**config.mk**
```make
export PLATFORM = asap7
export DESIGN_NAME = load_store_unit_flat
export DESIGN_NICKNAME = d
export VERILOG_FILES = /design/src/rtl/lsu_pkg.sv /design/src/rtl/load_store_unit_if.sv /design/src/rtl/lsu_watchdog.sv /design/src/rtl/load_store_unit.sv /design/src/flat_wrapper.sv
export SDC_FILE = /design/constraint.sdc
export NUM_CORES = 1
export LEC_CHECK = 0
export BUFFER_PORTS_ARGS = -buffer_cell BUFx2_ASAP7_75t_R
export CORE_ASPECT_RATIO = 0.9
export CORE_MARGIN = 1
export CORE_UTILIZATION = 48
export CORNER = TC
export DETAILED_ROUTE_END_ITERATION = 7
export PLACE_DENSITY = 0.79
export SLEW_MARGIN = 20
export SYNTH_ARGS = -nofsm -noshare
export SYNTH_HDL_FRONTEND = slang
export SYNTH_SLANG_ARGS = --single-unit
```
**constraint.sdc**
```tcl
# times in ps, capacitances in fF
create_clock -name CLK -period 340 [get_ports CLK]
set_input_delay 68 -clock CLK [delete_from_list [all_inputs] [get_ports CLK]]
set_output_delay 68 -clock CLK [all_outputs]
set_load 0.5 [all_outputs]
```
**src/rtl/lsu_pkg.sv**
```systemverilog
// Shared definitions for the load/store unit: FSM state encoding and the
// default abort limit for an unanswered memory request.
package lsu_pkg;

  typedef enum logic [1:0] {
    IDLE = 2'd0,
    REQ  = 2'd1,
    WB   = 2'd2,
    ERR  = 2'd3
  } lsu_state_t;

  localparam int LSU_TIMEOUT_CYCLES = 16;

endpackage

```
**src/rtl/load_store_unit_if.sv**
```systemverilog
// Data-memory bus between the load/store unit (master) and memory (slave).
interface load_store_unit_if #(
  parameter int XLEN = 32
) ();

  logic            mem_req;
  logic            mem_we;
  logic [XLEN-1:0] mem_addr;
  logic [XLEN-1:0] mem_wdata;
  logic            mem_ack;
  logic [XLEN-1:0] mem_rdata;

  modport master (
    output mem_req, mem_we, mem_addr, mem_wdata,
    input  mem_ack, mem_rdata
  );

  modport slave (
    input  mem_req, mem_we, mem_addr, mem_wdata,
    output mem_ack, mem_rdata
  );

endinterface

```
**src/rtl/lsu_watchdog.sv**
```systemverilog
// Counts cycles spent waiting in REQ and flags the last permitted cycle so the
// FSM can abort a request that memory never acknowledges.
module lsu_watchdog
  import lsu_pkg::*;
#(
  parameter int TIMEOUT_CYCLES = LSU_TIMEOUT_CYCLES
) (
  input  logic CLK,
  input  logic rst,
  input  logic clear,
  input  logic enable,
  output logic expired
);

  localparam int CW = $clog2(TIMEOUT_CYCLES + 1);

  logic [CW-1:0] count_reg;

  // Cycle counter: zeroed when a request is launched, advances while waiting.
  always_ff @(posedge CLK) begin
    if (rst || clear) begin
      count_reg <= '0;
    end else if (enable) begin
      count_reg <= count_reg + 1'b1;
    end
  end

  // Counter starts at 0 in the first REQ cycle, so TIMEOUT_CYCLES-1 marks the
  // final cycle that memory is still allowed to answer in.
  assign expired = enable && (count_reg == CW'(TIMEOUT_CYCLES - 1));

endmodule

```
**src/rtl/load_store_unit.sv**
```systemverilog
// Single-outstanding lw/sw engine: computes the effective address, issues one
// data-memory request, and writes load results back to the register file.
module load_store_unit
  import lsu_pkg::*;
#(
  parameter int TIMEOUT_CYCLES = LSU_TIMEOUT_CYCLES,
  parameter int XLEN           = 32
) (
  input  logic                  CLK,
  input  logic                  rst,
  input  logic                  start,
  input  logic                  is_store,
  input  logic [XLEN-1:0]       base,
  input  logic [XLEN-1:0]       imm,
  input  logic [XLEN-1:0]       store_data,
  input  logic [4:0]            rd,
  load_store_unit_if.master     mem,
  output logic                  rf_we,
  output logic [4:0]            rf_a3,
  output logic [XLEN-1:0]       rf_wd,
  output logic                  busy,
  output logic                  done,
  output logic                  err
);

  lsu_state_t      state_reg, state_next;
  logic [XLEN-1:0] addr_sum;
  logic [XLEN-1:0] addr_reg;
  logic [XLEN-1:0] wdata_reg;
  logic [XLEN-1:0] rdata_reg;
  logic [4:0]      rd_reg;
  logic            store_reg;
  logic            accept;
  logic            in_req;
  logic            wd_expired;

  // Carry out of the address add is dropped: addresses wrap modulo 2^XLEN.
  assign addr_sum = base + imm;
  assign accept   = (state_reg == IDLE) && start;
  assign in_req   = (state_reg == REQ);

  lsu_watchdog #(
    .TIMEOUT_CYCLES (TIMEOUT_CYCLES)
  ) u_watchdog (
    .CLK     (CLK),
    .rst     (rst),
    .clear   (accept),
    .enable  (in_req),
    .expired (wd_expired)
  );

  // State register.
  always_ff @(posedge CLK) begin
    if (rst) begin
      state_reg <= IDLE;
    end else begin
      state_reg <= state_next;
    end
  end

  // Next-state logic; an ack in the final permitted cycle wins over the timeout.
  always_comb begin
    state_next = state_reg;
    case (state_reg)
      IDLE: if (start) state_next = (addr_sum[1:0] != 2'b00) ? ERR : REQ;
      REQ: begin
        if (mem.mem_ack)     state_next = WB;
        else if (wd_expired) state_next = ERR;
      end
      WB:      state_next = IDLE;
      ERR:     state_next = IDLE;
      default: state_next = IDLE;
    endcase
  end

  // Operand capture on accept, load data capture on ack; everything else holds.
  always_ff @(posedge CLK) begin
    if (rst) begin
      addr_reg  <= '0;
      wdata_reg <= '0;
      rdata_reg <= '0;
      rd_reg    <= '0;
      store_reg <= 1'b0;
    end else begin
      if (accept) begin
        addr_reg  <= addr_sum;
        wdata_reg <= store_data;
        rd_reg    <= rd;
        store_reg <= is_store;
      end
      if (in_req && mem.mem_ack && !store_reg) begin
        rdata_reg <= mem.mem_rdata;
      end
    end
  end

  // Request lines are only live in REQ; address/data hold their captured values.
  assign mem.mem_req   = in_req;
  assign mem.mem_we    = in_req && store_reg;
  assign mem.mem_addr  = addr_reg;
  assign mem.mem_wdata = wdata_reg;

  // x0 is hardwired zero, so a load targeting it completes without a write.
  assign rf_we = (state_reg == WB) && !store_reg && (rd_reg != 5'd0);
  assign rf_a3 = rd_reg;
  assign rf_wd = rdata_reg;

  assign busy = (state_reg != IDLE);
  assign done = (state_reg == WB);
  assign err  = (state_reg == ERR);

endmodule

```
**src/flat_wrapper.sv**
```systemverilog
// flat-port wrapper written by rule: the top's interface ports become plain ports
module load_store_unit_flat import lsu_pkg::*;
#(
  parameter int TIMEOUT_CYCLES = LSU_TIMEOUT_CYCLES,
  parameter int XLEN           = 32
)
  (CLK, rst, start, is_store, base, imm, store_data, rd, rf_we, rf_a3, rf_wd, busy, done, err, mem_mem_req, mem_mem_we, mem_mem_addr, mem_mem_wdata, mem_mem_ack, mem_mem_rdata);
  load_store_unit_if #(.XLEN(XLEN)) mem_i ();
  input  logic CLK;
  input  logic rst;
  input  logic start;
  input  logic is_store;
  input  logic [XLEN-1:0] base;
  input  logic [XLEN-1:0] imm;
  input  logic [XLEN-1:0] store_data;
  input  logic [4:0] rd;
  output logic rf_we;
  output logic [4:0] rf_a3;
  output logic [XLEN-1:0] rf_wd;
  output logic busy;
  output logic done;
  output logic err;
  output wire logic [$bits(mem_i.mem_req)-1:0] mem_mem_req;
  output wire logic [$bits(mem_i.mem_we)-1:0] mem_mem_we;
  output wire logic [$bits(mem_i.mem_addr)-1:0] mem_mem_addr;
  output wire logic [$bits(mem_i.mem_wdata)-1:0] mem_mem_wdata;
  input wire logic [$bits(mem_i.mem_ack)-1:0] mem_mem_ack;
  input wire logic [$bits(mem_i.mem_rdata)-1:0] mem_mem_rdata;
  assign mem_mem_req = mem_i.mem_req;
  assign mem_mem_we = mem_i.mem_we;
  assign mem_mem_addr = mem_i.mem_addr;
  assign mem_mem_wdata = mem_i.mem_wdata;
  assign mem_i.mem_ack = mem_mem_ack;
  assign mem_i.mem_rdata = mem_mem_rdata;
  load_store_unit #(.TIMEOUT_CYCLES(TIMEOUT_CYCLES), .XLEN(XLEN)) u_core (.CLK(CLK), .rst(rst), .start(start), .is_store(is_store), .base(base), .imm(imm), .store_data(store_data), .rd(rd), .mem(mem_i), .rf_we(rf_we), .rf_a3(rf_a3), .rf_wd(rf_wd), .busy(busy), .done(done), .err(err));
endmodule
```
==> run summary, run 1 <==
Share of cells above drive strength 1 -> 0.562
WL M2 -> 920 um
Maxcap violations -> 0
Placed Area -> 121 sq um
Area of the mapped netlist -> 98.8 sq um
Vias after detailed routing -> 8,161
PD cells -> 8290 nW/um^2
Worst Reg2Reg Path Length in Cells -> 5
Most common cell after layout, fill and taps aside -> BUFx2
Hold crit path type -> input port to flop
RSZ-0062 raised after global routing -> no
Share of the yosys chip area belonging to registers -> 0.322
ANT nets after route -> 0
R2R setup slack -> 77 ps
Die H -> 15.6 um
Port Buffer Count -> 244
Worst slew margin -> 0.643
Ant. Diodes -> 0
Worst Skew -> 5.78 ps
Slowest stage delay, CP -> 83 ps
Routed wl M3 -> 1.02 mm
CTS Buf Count -> 9
Overflow after GRT -> 0
Worst setup endpoint -> busy
Post-CTS setup buffer count -> 0
Leakage dissipation -> 106 nW
Tot Pwr -> 1.02 mW
Io pins -> 245
Detailed Routing Iterations Pass 1 -> 6
Fin util -> 0.605
Final net count -> 1,182
Slew Limit Fails -> 0
Max Freq -> 3020 MHz
Worst Setup SP -> u_core.state_reg[1]
Max VDD drop -> 3120 uV
CORE AREA -> 203 sq um
Rows -> 50
CP Max Fanout -> 43
Total track usage -> 0.105
Vias in the first global route -> 7,509
Clock slew at reported path FFs -> 37 ps
DR WL/cell -> 2.04 um
Global-route wire length before repair -> 3.69 mm
Synth warn -> 1
Clk Tree Root Cell -> BUFx4
Average size of a mapped cell -> 0.126 sq um
CTS max path bufs -> 2
FF-to-FF End -> u_core.mem.mem_addr[22]
Req. time, crit path -> 272 ps
Die width -> 17.1 um
Final cell count without fillers -> 1,148
Drc violations -> 0
CTS tree -> built
Crit path kind -> flop to output pin
Final Hold Fails -> 0
Tcrit/Tclk final -> 0.974
Unique cell type count in the Yosys netlist -> 44
Synth Register Bits -> 109
CTS H-Tree Depth -> 3
Most frequent cells in the layout -> 244 x BUFx2, 115 x INVx1, 108 x DFFHQNx1
Worst-skew pair later-pin latency -> 69 ps
Post-route cell area -> 123 sq um
Origin of the critical flop-to-flop path -> u_core.state_reg[1]
Largest net degree at the start of global routing -> 65
Syn Nets -> 923
Final Wtd Congestion -> 0.576
M4 wire len -> 317 um
WHS -> 22.9 ps
Worst slew pin tran -> 114 ps
Detailed Route Iter0 Violations -> 123
Startpoint types -> flop
Final setup fails -> 0
Fin crit period -> 331 ps
DIE AREA -> 267 sq um
WL final -> 2.34 mm
Status -> completed
Clock sinks -> 109
Worst path cell trace -> NAND2x1 -> BUFx6f -> BUFx2
Syn Inst Count -> 784
Vias per cell -> 7.11
Slowest cell on crit path -> DFFHQNx2
Crit path capture type -> output pin
Placed Instances -> 1,132
Initial Util -> 0.486
Arrival @ worst endpoint -> 263 ps
Post-DP HPWL -> 1.88 mm
Syn-to-layout area delta -> 24.5%
area by class of cell:
| class | instances | area, sq um |
|---|---|---|
| Clock buffer | 9 | 0.919 |
| Clock inverter | 7 | 1.55 |
| Fill cell | 1087 | 80.4 |
| Inverter | 116 | 5.09 |
| Multi-Input combinational cell | 519 | 58.8 |
| Sequential cell | 109 | 31.8 |
| Tap cell | 100 | 2.92 |
| Timing Repair Buffer | 288 | 21.9 |
cells by family (layout without fill, tap and decap cells):
group           after synthesis  count (layout)  synth area share
compound gates              207             207             0.256
xor+xnor                     53              53            0.0872
fa+ha+maj                    27              27            0.0366
buf+inv                     156             420            0.0830
flops                       109             109             0.322
simple gates                232             232             0.215
layer usage:
metal  GRT usage  part of all wire  up-vias
M3         0.186              0.43      593
M2         0.261              0.39     4233
M5        0.0309             0.038        0
M4        0.0350              0.14      111
M1             -                 -     3224
M6             0                 0        0
M7             0                 0        -
cell usage after synthesis (all sizes together):
library cell  count  area share
AND3             22       0.020
NOR2              5      0.0044
INV             116       0.052
NAND2            42       0.037
AO31              3      0.0071
FA                1      0.0021
AND2             66       0.058
OA211            91        0.11
DFFHQN          109        0.32
AND4             20       0.021
BUF              40       0.031
OR4               3      0.0031
OAI22             6      0.0089
AOI21             7      0.0083
OA21             20       0.021
NOR3              2      0.0032
XNOR2            18       0.030
AND5              2      0.0041
XOR2             35       0.058
AO32              5      0.0059
AOI221            2      0.0041
NAND3             2      0.0032
OA31              3      0.0066
OAI21             5      0.0059
OR3              50       0.044
AOI211           10       0.018
OR5               1      0.0012
MAJ              26       0.035
OR2              17       0.015
AO221            12       0.018
AO211             5       0.012
AO21             38       0.034
worst min path at each step:
stage	start	to	slack, ps	depth (start not counted)
2_1_floorplan	u_core.mem.mem_addr[10]	u_core.mem.mem_addr[10]	50	1
3_3_place_gp	u_core.mem.mem_addr[5]	u_core.mem.mem_addr[5]	52	1
3_5_place_dp	u_core.mem.mem_addr[5]	u_core.mem.mem_addr[5]	52	1
4_1_cts	mem_mem_rdata[31]	u_core.rf_wd[31]	21	2
5_1_grt	mem_mem_rdata[12]	u_core.rf_wd[12]	16	2
6_report	mem_mem_rdata[26]	u_core.rf_wd[26]	23	2
power by group:
part           internal [mW]  total [mW]  switching [mW]
combinational          0.197       0.360           0.164
clock                 0.0659       0.216           0.150
sequential             0.428       0.443          0.0154
total                  0.690        1.02           0.329
through the flow:
step	setup TNS [ps]	setup WS, ps
after CTS	0	7.97
after floorplan	0	3.96
after global routing	0	0.0597
final	0	8.70
after global placement	-62.2	-13.6
after detailed placement	-81.4	-17.9
repair_timing:
action | 4_1_cts | 5_1_grt
resized for setup | 0 | 1
hold buffers | 0 | 0
setup endpoints to repair | 0 | 2
endpoints found under the hold margin | 0 | 0
critical path: cells and delay by family (launching register included):
family,cells,cell delay [ps]
flip-flops,1,83
buffers and inverters,2,65
AND/OR/NAND/NOR,1,28
(Power assumes the default switching activity.)
==> run 2, diff against run 1 <==
--- a/config.mk
+++ b/config.mk
@@ -7,7 +7,7 @@
 export LEC_CHECK = 0
 export BUFFER_PORTS_ARGS = -buffer_cell BUFx2_ASAP7_75t_R
 export CORE_ASPECT_RATIO = 0.9
-export CORE_MARGIN = 1
+export CORE_MARGIN = 2
 export CORE_UTILIZATION = 48
 export CORNER = TC
 export DETAILED_ROUTE_END_ITERATION = 7
==> run summary, run 2 (synthesis results as in run 1) <==
Status -> completed
DR WL/cell -> 2.29 um
Setup slack after layout -> 11.2 ps
Vias per cell -> 7.21
Worst slew pin tran -> 120 ps
Total track usage -> 0.0909
Overflow after GRT -> 0
Hold crit path type -> input port to flop
Final Hold Fails -> 0
Slowest cell on crit path -> DFFHQNx2
DIE AREA -> 337 sq um
Port Buffer Count -> 244
Tot Pwr -> 1.03 mW
Routed wl M3 -> 1.10 mm
Worst Skew -> 5.66 ps
Slowest stage delay, CP -> 82 ps
Slew Limit Fails -> 0
Ant. Diodes -> 0
FF-to-FF End -> u_core.rf_wd[4]
DP Worst Slack -> -14.1 ps
R2R setup slack -> 37 ps
Worst Setup SP -> u_core.state_reg[1]
CTS tree -> built
Setup TNS -> 0 ps
Worst path cell trace -> NAND2x1 -> BUFx10 -> BUFx2
Final setup fails -> 0
Most common cell after layout, fill and taps aside -> BUFx2
PD cells -> 8320 nW/um^2
Maxcap violations -> 0
Buf/Inv on CP -> 2
Most frequent cells in the layout -> 244 x BUFx2, 115 x INVx1, 107 x DFFHQNx1
Clk Tree Root Cell -> BUFx4
Drc violations -> 0
Origin of the critical flop-to-flop path -> u_core.state_reg[0]
Clock sinks -> 109
WL final -> 2.63 mm
Placed Instances -> 1,127
Leakage dissipation -> 107 nW
Detailed Routing Iterations Pass 1 -> 4
Largest net degree at the start of global routing -> 65
Tcrit/Tclk final -> 0.967
CTS Buf Count -> 9
Final cell count without fillers -> 1,147
Max Freq -> 3040 MHz
CTS H-Tree Depth -> 3
Delay-heaviest family, CP -> flip-flops
Fin crit period -> 329 ps
Detailed Route Iter0 Violations -> 221
Die H -> 17.6 um
Worst-skew pair later-pin latency -> 70 ps
Max VDD drop -> 3230 uV
CP Max Fanout -> 43
Startpoint types -> flop
Io pins -> 245
Initial Util -> 0.496
Hold buffer count at cts -> 0
Crit path capture type -> output pin
Req. time, crit path -> 272 ps
WL M2 -> 1.01 mm
RSZ-0062 raised after global routing -> no
Syn-to-layout area delta -> 24.9%
Worst Reg2Reg Path Length in Cells -> 7
Vias after detailed routing -> 8,275
Final net count -> 1,183
Post-DP HPWL -> 2.14 mm
Rows -> 49
Arrival @ worst endpoint -> 261 ps
Crit path kind -> flop to output pin
CTS max path bufs -> 2
Filler instances -> 1,085
Worst setup endpoint -> busy
Clock slew at reported path FFs -> 37 ps
Final Wtd Congestion -> 0.579
Die width -> 19.1 um
CORE AREA -> 199 sq um
ANT nets after route -> 0
Global-route wire length before repair -> 3.94 mm
M4 wire len -> 394 um
Share of cells above drive strength 1 -> 0.563
Worst slew margin -> 0.625
Vias in the first global route -> 7,257
Critical path depth -> 3
[run 2: changes by cell type in the layout (fill, tap and decap cells not counted), sizes merged]
| cell | delta |
|---|---|
| INV | -1 |
| CKINVDC | +1 |
| BUF | +1 |
[run 2: how the worst min path moves through the flow]
stage	slack, ps	cells after the start	endpoint	from
2_1_floorplan	50	1	u_core.mem.mem_addr[10]	u_core.mem.mem_addr[10]
3_3_place_gp	52	1	u_core.mem.mem_addr[9]	u_core.mem.mem_addr[9]
3_5_place_dp	52	1	u_core.mem.mem_addr[9]	u_core.mem.mem_addr[9]
4_1_cts	21	2	u_core.rf_wd[22]	mem_mem_rdata[22]
5_1_grt	18	2	u_core.rf_wd[21]	mem_mem_rdata[21]
6_report	23	2	u_core.rf_wd[14]	mem_mem_rdata[14]
[run 2: stage by stage]
step / util / hold slack, ps / cell area [sq um]
finish: 0.619 / 23.1 / 123
global placement: 0.604 / 51.9 / 120
floorplan: - / 50.5 / 98.8
CTS: 0.617 / 20.9 / 123
detailed placement: 0.604 / 52.2 / 120
global route: 0.619 / 17.6 / 123
[run 2: cell type report]
| type | instances | area, sq um | area share |
|---|---|---|---|
| clock inverters | 7 | 1.66 | 0.0135 |
| flip-flops and latches | 109 | 31.8 | 0.258 |
| inverters | 116 | 5.09 | 0.0413 |
| clock buffers | 9 | 0.919 | 0.00745 |
| well taps | 98 | 2.86 | 0.0232 |
| multi-input cells | 519 | 58.8 | 0.477 |
| repair buffers | 289 | 22.2 | 0.180 |
[run 2: power breakdown]
group,internal (mW),switching [mW]
Combinational,0.199,0.166
Clock,0.0661,0.152
Sequential,0.428,0.0157
[run 2: layer usage]
layer,global-route usage,share of wire
M7,0,0
M6,0,0
M5,0.0302,0.049
M4,0.0455,0.15
M3,0.163,0.42
M2,0.208,0.38
[run 2: what timing repair did]
item,CTS,global route
setup buffers,0,4
setup endpoints to repair,0,2
resized for setup,0,4
